**config.mk**
```make
export PLATFORM = ihp-sg13g2
export DESIGN_NAME = alu_issue_stage
export DESIGN_NICKNAME = d
export VERILOG_FILES = /design/src/rtl/alu_issue_stage.sv
export SDC_FILE = /design/constraint.sdc
export NUM_CORES = 1
export LEC_CHECK = 0
export ABC_AREA = 1
export BUFFER_PORTS_ARGS = -buffer_cell sg13g2_buf_2
export CAP_MARGIN = 10
export CELL_PAD_IN_SITES_DETAIL_PLACEMENT = 2
export CELL_PAD_IN_SITES_GLOBAL_PLACEMENT = 2
export CORE_AREA = 35 35 223 133
export DETAILED_ROUTE_END_ITERATION = 8
export DIE_AREA = 0 0 258 168
export PLACE_DENSITY_LB_ADDON = 0.1
export SYNTH_ARGS = -nofsm -noshare
export SYNTH_HDL_FRONTEND = slang
export SYNTH_SLANG_ARGS = --single-unit
```
**constraint.sdc**
```tcl
create_clock -name clk -period 1.4 [get_ports clk]
set_input_delay 0.28 -clock clk [delete_from_list [all_inputs] [get_ports clk]]
set_output_delay 0.28 -clock clk [all_outputs]
set_load 0.005 [all_outputs]
```
**src/rtl/alu_issue_stage.sv**
```systemverilog
// Issue/writeback stage feeding a 2-bit-opcode combinational ALU, with a 4-entry register file.
// Optional macro ALU_ISSUE_FWD_EN: forward the writeback result into operand read instead of stalling.
module alu_issue_stage #(
    parameter int WIDTH = 8,
    parameter int CNT_W = 16
) (
    input  logic             clk,
    input  logic             reset_n,
    input  logic             in_valid,
    output logic             in_ready,
    input  logic [7:0]       in_instr,
    input  logic             in_imm_en,
    input  logic [WIDTH-1:0] in_imm,
    output logic             alu_valid,
    input  logic             alu_ready,
    output logic [1:0]       alu_op,
    output logic [WIDTH-1:0] alu_a,
    output logic [WIDTH-1:0] alu_b,
    input  logic [WIDTH-1:0] alu_result,
    input  logic [1:0]       dbg_addr,
    output logic [WIDTH-1:0] dbg_data,
    output logic [CNT_W-1:0] retire_cnt
);

    typedef enum logic [1:0] {
        OP_ADDU = 2'h0,
        OP_SUBU = 2'h1,
        OP_AND  = 2'h2,
        OP_XOR  = 2'h3
    } op_e;

    op_e              op_q;
    logic [WIDTH-1:0] a_q;
    logic [WIDTH-1:0] b_q;
    logic [1:0]       rd_q;
    logic             valid_q;
    logic [CNT_W-1:0] retire_q;

    // Entry 0 is reset to zero and never written, so it always reads zero.
    logic [WIDTH-1:0] rf [4];

    op_e              op_in;
    logic [1:0]       rd_in;
    logic [1:0]       rs_in;
    logic [1:0]       rt_in;
    logic [WIDTH-1:0] opnd_a;
    logic [WIDTH-1:0] opnd_b;
    logic             issue;
    logic             wb;

    assign op_in = op_e'(in_instr[7:6]);
    assign rd_in = in_instr[5:4];
    assign rs_in = in_instr[3:2];
    assign rt_in = in_instr[1:0];

    assign wb    = valid_q && alu_ready;
    assign issue = in_valid && in_ready;

`ifdef ALU_ISSUE_FWD_EN
    logic fwd_a;
    logic fwd_b;

    always_comb begin
        fwd_a    = wb && (rd_q != '0) && (rd_q == rs_in);
        fwd_b    = wb && (rd_q != '0) && (rd_q == rt_in);
        opnd_a   = fwd_a ? alu_result : rf[rs_in];
        opnd_b   = in_imm_en ? in_imm : (fwd_b ? alu_result : rf[rt_in]);
        in_ready = !valid_q || alu_ready;
    end
`else
    logic hazard;

    // Without forwarding, hold off a reader of the in-flight rd until it has written back.
    always_comb begin
        hazard   = valid_q && (rd_q != '0) &&
                   ((rd_q == rs_in) || (!in_imm_en && (rd_q == rt_in)));
        opnd_a   = rf[rs_in];
        opnd_b   = in_imm_en ? in_imm : rf[rt_in];
        in_ready = (!valid_q || alu_ready) && !hazard;
    end
`endif

    always_ff @(posedge clk or negedge reset_n) begin
        if (!reset_n) begin
            op_q    <= OP_ADDU;
            a_q     <= '0;
            b_q     <= '0;
            rd_q    <= '0;
            valid_q <= 1'b0;
        end else if (issue) begin
            op_q    <= op_in;
            a_q     <= opnd_a;
            b_q     <= opnd_b;
            rd_q    <= rd_in;
            valid_q <= 1'b1;
        end else if (wb) begin
            valid_q <= 1'b0;
        end
    end

    always_ff @(posedge clk or negedge reset_n) begin
        if (!reset_n) begin
            for (int unsigned i = 0; i < 4; i++) begin
                rf[i] <= '0;
            end
            retire_q <= '0;
        end else if (wb) begin
            if (rd_q != '0) begin
                rf[rd_q] <= alu_result;
            end
            retire_q <= retire_q + CNT_W'(1);
        end
    end

    assign alu_valid  = valid_q;
    assign alu_op     = op_q;
    assign alu_a      = a_q;
    assign alu_b      = b_q;
    assign dbg_data   = rf[dbg_addr];
    assign retire_cnt = retire_q;

endmodule

```
-- Word level (Yosys, flattened, before mapping)
Cells that the tools add are included.
- bitwise gates (word level): 4
- reductions and logical operators: 15
- magnitude comparators: 5
- multiplexer cells: 15
- equality and inequality tests: 2
- $add $sub $neg: 1
- operator list (operator ; number):
    two-way mux 8 bit ; 8
    binary-select mux 8 bit (select 2 bit) ; 3
    bitwise mux 32 bit ; 1
    adder 16 x 1 -> 16 bit (second input constant) ; 1
    demux 8 bit (select 2 bit) ; 1
    >= comparator 3 bit (second input constant) ; 4
    NOT 2 -> 3 bit ; 4
    logical AND 1 bit ; 7
    == test 2 bit ; 2
    nonzero test 2 bit ; 2
    logical NOT 1 bit ; 3
    < comparator 3 x 1 -> 1 bit (second input constant) ; 1
    logical OR 1 bit ; 2
    two-way mux 1 bit ; 2
    AND reduction 2 bit ; 1
- flip-flop bits (word level): 69
- bits of input ports: 31
- output and inout bits: 44
- word-level logic and storage cells: 52

-- Longest topological paths before layout
Gate-level depths: netlist of run 1.
- depth after elaboration: 8
- mapped depth: 11
- gate-level depth less buffers: 10

-- Worst setup path before layout of run 1
No wires, ideal clock.
- path type: input port to flip-flop
- start: input alu_ready
- end: register retire_q[15] (netlist: retire_cnt[15])
- stages: 8
- library setup time: 122 ps
- path buffers: 0
- setup slack: -52 ps
- arrival time: 1329 ps
- cells stage by stage: nand2_2 nor2_2 nand3_1 nor3_2 nand4_1 nor3_2 nand3_1 xnor2_1
- cells in the longest elaborated chain, start to end: 1
- ends and longest elaborated chain (element ; line ; text):
    from (decl) ; 15 ; input logic alu_ready,
    logical AND 1 bit ; 56 ; assign wb = valid_q && alu_ready;
    to (signal assigned) ; 111 ; retire_q <= retire_q + CNT_W'(1);
    to (decl) ; 37 ; logic [CNT_W-1:0] retire_q;
No other way between the ends.
A chain may end at the register's enable or synchronous reset.

-- Worst setup path after layout of run 1
- start: register retire_q[3] (netlist: retire_cnt[3])
- end: register retire_q[13] (netlist: retire_cnt[13])
- cells in the longest elaborated chain, start to end: 1
- ends and longest elaborated chain (element ; line):
    adder 16 x 1 -> 16 bit ; 111
No other way between the ends.

==> results_dict.tcl, run 1 <==
set metrics [dict create \
    io_buffer_count 74 \
    grt_usage_pct 5.08 \
    drtAntennaViolNets 0 \
    die_h_um 168 \
    worstHoldPathType "input pin to register" \
    grt_max_degree 17 \
    yosysSeqAreaShare_pct 55.6 \
    layout_min_cycle_time_ps 1300 \
    synth_top_area_share_pct 55.6 \
    yosysTopAreaCell "dfrbpq_1" \
    clkSlewWorstSetupHoldPaths_ps 30 \
    nets 506 \
    failed_checks "max-fanout violations" \
    fp-row-count 25 \
    hold_violations 0 \
    synth_nets 367 \
    viasPerCell 5.80 \
    layout-drive-gt1-share_pct 24.6 \
    fin_worst_skew_ps 4.75 \
    worst-path-max-fanout 4 \
    grt-ovfl-total 0 \
    synth_flop_cell "dfrbpq_1" \
    root_buffer "buf_8" \
    synth.most_common_cell "dfrbpq_1" \
    tightest_slew_ps 236 \
    finalPower_uw 7080 \
    drt-metal2-wl_mm 8.71 \
    tritoncts "done" \
    core_um2 17700 \
    grt_pass1_wl_mm 24.3 \
    syn_area_um2 5370 \
    syn_to_final_growth_pct 34.6 \
    synth_commonest_cells "dfrbpq_1, o21ai_1, nand2_1, inv_1, a21oi_1" \
    numCtsBuffers 17 \
    critPathCaptureType "register" \
    maxSlewHeadroom_pct 90.6 \
    grt_pass1_vias 3204 \
    initial_utilization_pct 30.3 \
    setup_viol 0 \
    drc 0 \
    metal3WireLength_mm 7.34 \
    num_io_pins 75 \
    synth_cell_type_count 22 \
    cp.required_ps 1570 \
    metal4_length_um 77 \
    wire_per_inst_um 33.9 \
    clock_latency_ps 290 \
    cap_violations 0 \
    p_leak_uw 0.694 \
    tns_ps 0 \
    cp.arrival_ps 1470 \
    antenna_found_initial 0 \
    stdcell_count 476 \
    n_antenna_cell 0 \
    drv_slew 0 \
    synth_cells 336 \
    fmax_mhz 769 \
    syn_area_per_cell_um2 16.0 \
    drv_fanout 1 \
    place_hpwl_mm 13.2 \
    tap_cells 0 \
    utilization_pct 40.8 \
    synth-seq-cells 61 \
    drt-total-wl_mm 16.1 \
    power.density_nw_per_um2 979 \
    first_iter_violations 94 \
    rrSetupSlack_ps 100 \
    dr.pass1.iters 4 \
    place_congestion 0.500 \
    peakVddDrop_uv 7990 \
    status "finished with violations" \
    critical_path_class "register to register" \
    clockBufferDepth 2 \
    setup.worst_path.start_class "register" \
    die_x_um 258 \
    vias 2759 \
    cts.htree.levels 4 \
    clock-sinks 61 \
    placed_cells 455 \
    synth_area_leaders "dfrbpq_1, o21ai_1, nand2_1" \
    ys_warn_count 1 \
    fin_crit_sh_pct 92.9 \
    dieArea_um2 43300 \
    rsz0062_at_grt "true" \
]
[cell type report]
type / count / area (µm²)
fill: 1191 / 10500
multi-input combinational: 214 / 2040
timing repair buffer: 132 / 1160
clock buffer: 17 / 749
sequential: 61 / 3000
inverter: 49 / 269
clock inverter: 3 / 16.3
[power breakdown]
| part | internal [µW] | total (µW) | switching, µW |
|---|---|---|---|
| clock network | 1710 | 2380 | 662 |
| registers | 3190 | 3490 | 301 |
| logic | 564 | 1220 | 656 |
| total | 5460 | 7080 | 1620 |
[worst max-delay path: stages, from the launching register on]
cell,delay [ps]
dfrbpq_2,200
nand2_2,50
nor2b_2,80
nand3_1,120
nor3_2,110
nand4_1,120
buf_2,110
nor3_2,120
buf_1,130
a21oi_1,80
nor2b_1,60
[repair_timing]
item,CTS,global route
hold endpoints to repair,0,0
pin swaps,0,2
cloned,0,0
gates resized for setup,0,9
hold buffers,0,0
setup buffers,1,1
setup endpoints to repair,3,6
[kinds of logic after synthesis]
| logic type | count (synthesis) | share of synthesized area, % |
|---|---|---|
| compound gates | 100 | 18.0 |
| mux | 10 | 3.38 |
| buf+inv | 61 | 6.62 |
| xor+xnor | 9 | 2.43 |
| flops | 61 | 55.6 |
| simple gates | 95 | 14.0 |
[worst paths after layout]
kind | start | to | cells past startpoint
worst max-delay path | retire_cnt[3] | retire_cnt[13] | 10
worst min-delay path | alu_result[1] | rf[17] | 3
worst max register to register | retire_cnt[3] | retire_cnt[13] | 10
worst min register to register | retire_cnt[15] | retire_cnt[15] | 1
max in group asynchronous | reset_n | retire_cnt[13] | 3
min in group asynchronous | reset_n | retire_cnt[2] | 1
[registers in the layout (all words and copies together), names as in the netlist]
register / count
alu_op: 2
rd_q: 2
alu_a: 8
retire_cnt: 16
rf: 24
alu_b: 8
alu_valid: 1
[cell usage in the layout, fill, tap and decap left out, types with 8 or more instances in the layout]
cell type,synthesis,final
buf_2,1,81
o21ai_1,60,60
nand2_1,57,56
dfrbpq_1,61,56
inv_1,49,51
buf_1,11,46
a21oi_1,24,24
nor2_1,16,16
buf_16,0,16
mux2_1,10,10
a221oi_1,8,8
a22oi_1,8,8
[per-layer routing]
layer   vias to the layer above  global-route usage [%]  share of wire (%)
Metal5                        -                       0                  0
Metal2                     1285                    12.3                 54
Metal1                     1453                       -                  -
Metal4                        0                       0               0.48
Metal3                       21                    8.38                 46
[stage by stage]
stage / instance area, µm² / hold WS [ps] / worst slack, ps
2_1_floorplan: 5370 / 268 / -51.5
3_3_place_gp: 6430 / 268 / 20.3
3_5_place_dp: 6430 / 285 / -97.1
4_1_cts: 7210 / 139 / 9.48
5_1_grt: 7230 / 142 / -76.5
6_report: 7230 / 161 / 99.0
No activity file was read; power rests on OpenSTA's default activity.
==> run 2, diff against run 1 <==
--- a/config.mk
+++ b/config.mk
@@ -6,7 +6,7 @@
 export NUM_CORES = 1
 export LEC_CHECK = 0
 export ABC_AREA = 1
-export BUFFER_PORTS_ARGS = -buffer_cell sg13g2_buf_2
+export BUFFER_PORTS_ARGS = -buffer_cell sg13g2_buf_4
 export CAP_MARGIN = 10
 export CELL_PAD_IN_SITES_DETAIL_PLACEMENT = 2
 export CELL_PAD_IN_SITES_GLOBAL_PLACEMENT = 2
==> run 2 against run 1 <==
Net effect:
- the run still ends with max-fanout violations unresolved
- first-iteration DRC count down 16%
- count of clock-buffer cells in the layout unchanged
- final area up 7.0%
- worst setup slack worse by 58 ps
- utilization up 2.9 points
- sequential power about the same
- sequential cell count unchanged
- cell count up 3.2%
- wire length up 2.1%
- via count up 2.6%
- global-route usage about the same
- fmax down 4.3%
==> results_dict.tcl, run 2 (same netlist as run 1, synthesis figures left out) <==
set metrics [dict create \
    cts.htree.levels 4 \
    tap_cells 0 \
    drc 0 \
    viasPerCell 5.76 \
    setup_viol 0 \
    antenna_found_initial 0 \
    fin_crit_sh_pct 97.1 \
    final_area_um2 7740 \
    grt_usage_pct 5.10 \
    place_hpwl_mm 13.1 \
    critical_path_class "register to register" \
    setup.worst_path.start_class "register" \
    fmax_mhz 736 \
    grt_pass1_wl_mm 24.5 \
    drv_fanout 1 \
    die_h_um 168 \
    p_leak_uw 0.674 \
    num_io_pins 75 \
    mostFrequentLayoutCells "buf_4, o21ai_1, buf_1" \
    rsz0062_at_grt "true" \
    initial_utilization_pct 30.3 \
    top_register "rf" \
    timing.final.ws_setup_ps 40.9 \
    maxSlewHeadroom_pct 87.3 \
    final_common_cell "buf_4" \
    grt_pass1_vias 3225 \
    clkSlewWorstSetupHoldPaths_ps 30 \
    largest_reg_flops 24 \
    drv_slew 0 \
    tns_ps 0 \
    drt-total-wl_mm 16.5 \
    wire_per_inst_um 33.5 \
    io_buffer_count 74 \
    root_buffer "buf_8" \
    n_antenna_cell 0 \
    core_um2 17700 \
    syn_to_final_growth_pct 44.0 \
    worstHoldPathType "input pin to register" \
    finalPower_uw 7340 \
    fp-row-count 25 \
    die_x_um 258 \
    placed_cell_area_um2 6790 \
    grt-ovfl-total 0 \
    nets 521 \
    utilization_pct 43.6 \
    dr.pass1.iters 4 \
    grt_max_degree 17 \
    place_congestion 0.502 \
    tightest_slew_ps 319 \
    hold_violations 0 \
    layout_min_cycle_time_ps 1360 \
    power.density_nw_per_um2 949 \
    metal4_length_um 75 \
    first_iter_violations 79 \
    clockBufferDepth 2 \
    fin_worst_skew_ps 2.03 \
    numCtsBuffers 17 \
    cp.arrival_ps 1520 \
    clock_latency_ps 290 \
    worst-path-max-fanout 3 \
    metal3WireLength_mm 7.34 \
    vias 2830 \
    cp.required_ps 1560 \
    status "finished with violations" \
    cap_violations 0 \
    dieArea_um2 43300 \
    critPathCaptureType "register" \
    fillCellCount 1166 \
    peakVddDrop_uv 37600 \
    place_ws_ps -145 \
    failed_checks "max-fanout violations" \
    drt-metal2-wl_mm 9.05 \
    drtAntennaViolNets 0 \
    clock-sinks 61 \
    tritoncts "done" \
    hold_buffers 0 \
    layout-drive-gt1-share_pct 24.6 \
]
-- run 2: changes by cell type in the layout (fill, tap and decap cells not counted) --
cell     change
buf_1       +12
buf_4       +74
a21oi_2      +1
buf_8        -1
a21oi_1      -1
buf_2       -70
-- run 2: layer usage --
layer	up-vias	part of all wire (%)	track usage (%)
Metal5	-	0	0
Metal4	0	0.46	0
Metal3	18	45	8.41
Metal2	1331	55	12.4
Metal1	1481	-	-
-- run 2: path summary, 6_finish.rpt --
| check | start | end | slack (ps) | cells after the start |
|---|---|---|---|---|
| min in group asynchronous | reset_n | retire_cnt[1] | 200 | 1 |
| min | alu_result[3] | rf[19] | 160 | 3 |
| max | retire_cnt[0] | retire_cnt[12] | 40 | 10 |
| min reg2reg | retire_cnt[15] | retire_cnt[15] | 290 | 1 |
| max in group asynchronous | reset_n | rf[13] | 760 | 3 |
| max reg2reg | retire_cnt[0] | retire_cnt[12] | 40 | 10 |
-- run 2: power breakdown --
group | switching (µW) | internal (µW) | total, µW
combinational | 695 | 770 | 1470
sequential | 307 | 3190 | 3490
clock | 669 | 1710 | 2380
-- run 2: per-stage QoR --
stage / hold slack (ps) / std cells
floorplan: 268 / 336
global placement: 278 / 452
detailed placement: 287 / 452
CTS: 142 / 489
global route: 140 / 491
finish: 156 / 491
-- run 2: layout make-up --
| cell class | count | area (µm²) | area share [%] |
|---|---|---|---|
| clock buffers | 17 | 749 | 9.68 |
| clock inverters | 3 | 16.3 | 0.211 |
| inverters | 49 | 269 | 3.47 |
| multi-input cells | 214 | 2040 | 26.4 |
| flip-flops and latches | 61 | 3000 | 38.7 |
| repair buffers | 147 | 1660 | 21.5 |
-- run 2: critical path: stages (launching register included) --
cell and delay [ps]:
dfrbpq_2 210, inv_1 60, nor2_2 80, nand3_1 130
nor3_2 110, nand4_1 110, buf_2 120, nor3_2 80
buf_2 110, buf_2 90, xor2_1 120
-- run 2: repair_timing --
action	in CTS	in global routing
endpoints found under the hold margin	0	0
setup buffers	17	16
pin swaps	3	4
resized for setup	6	8
endpoints found under the setup margin	6	9
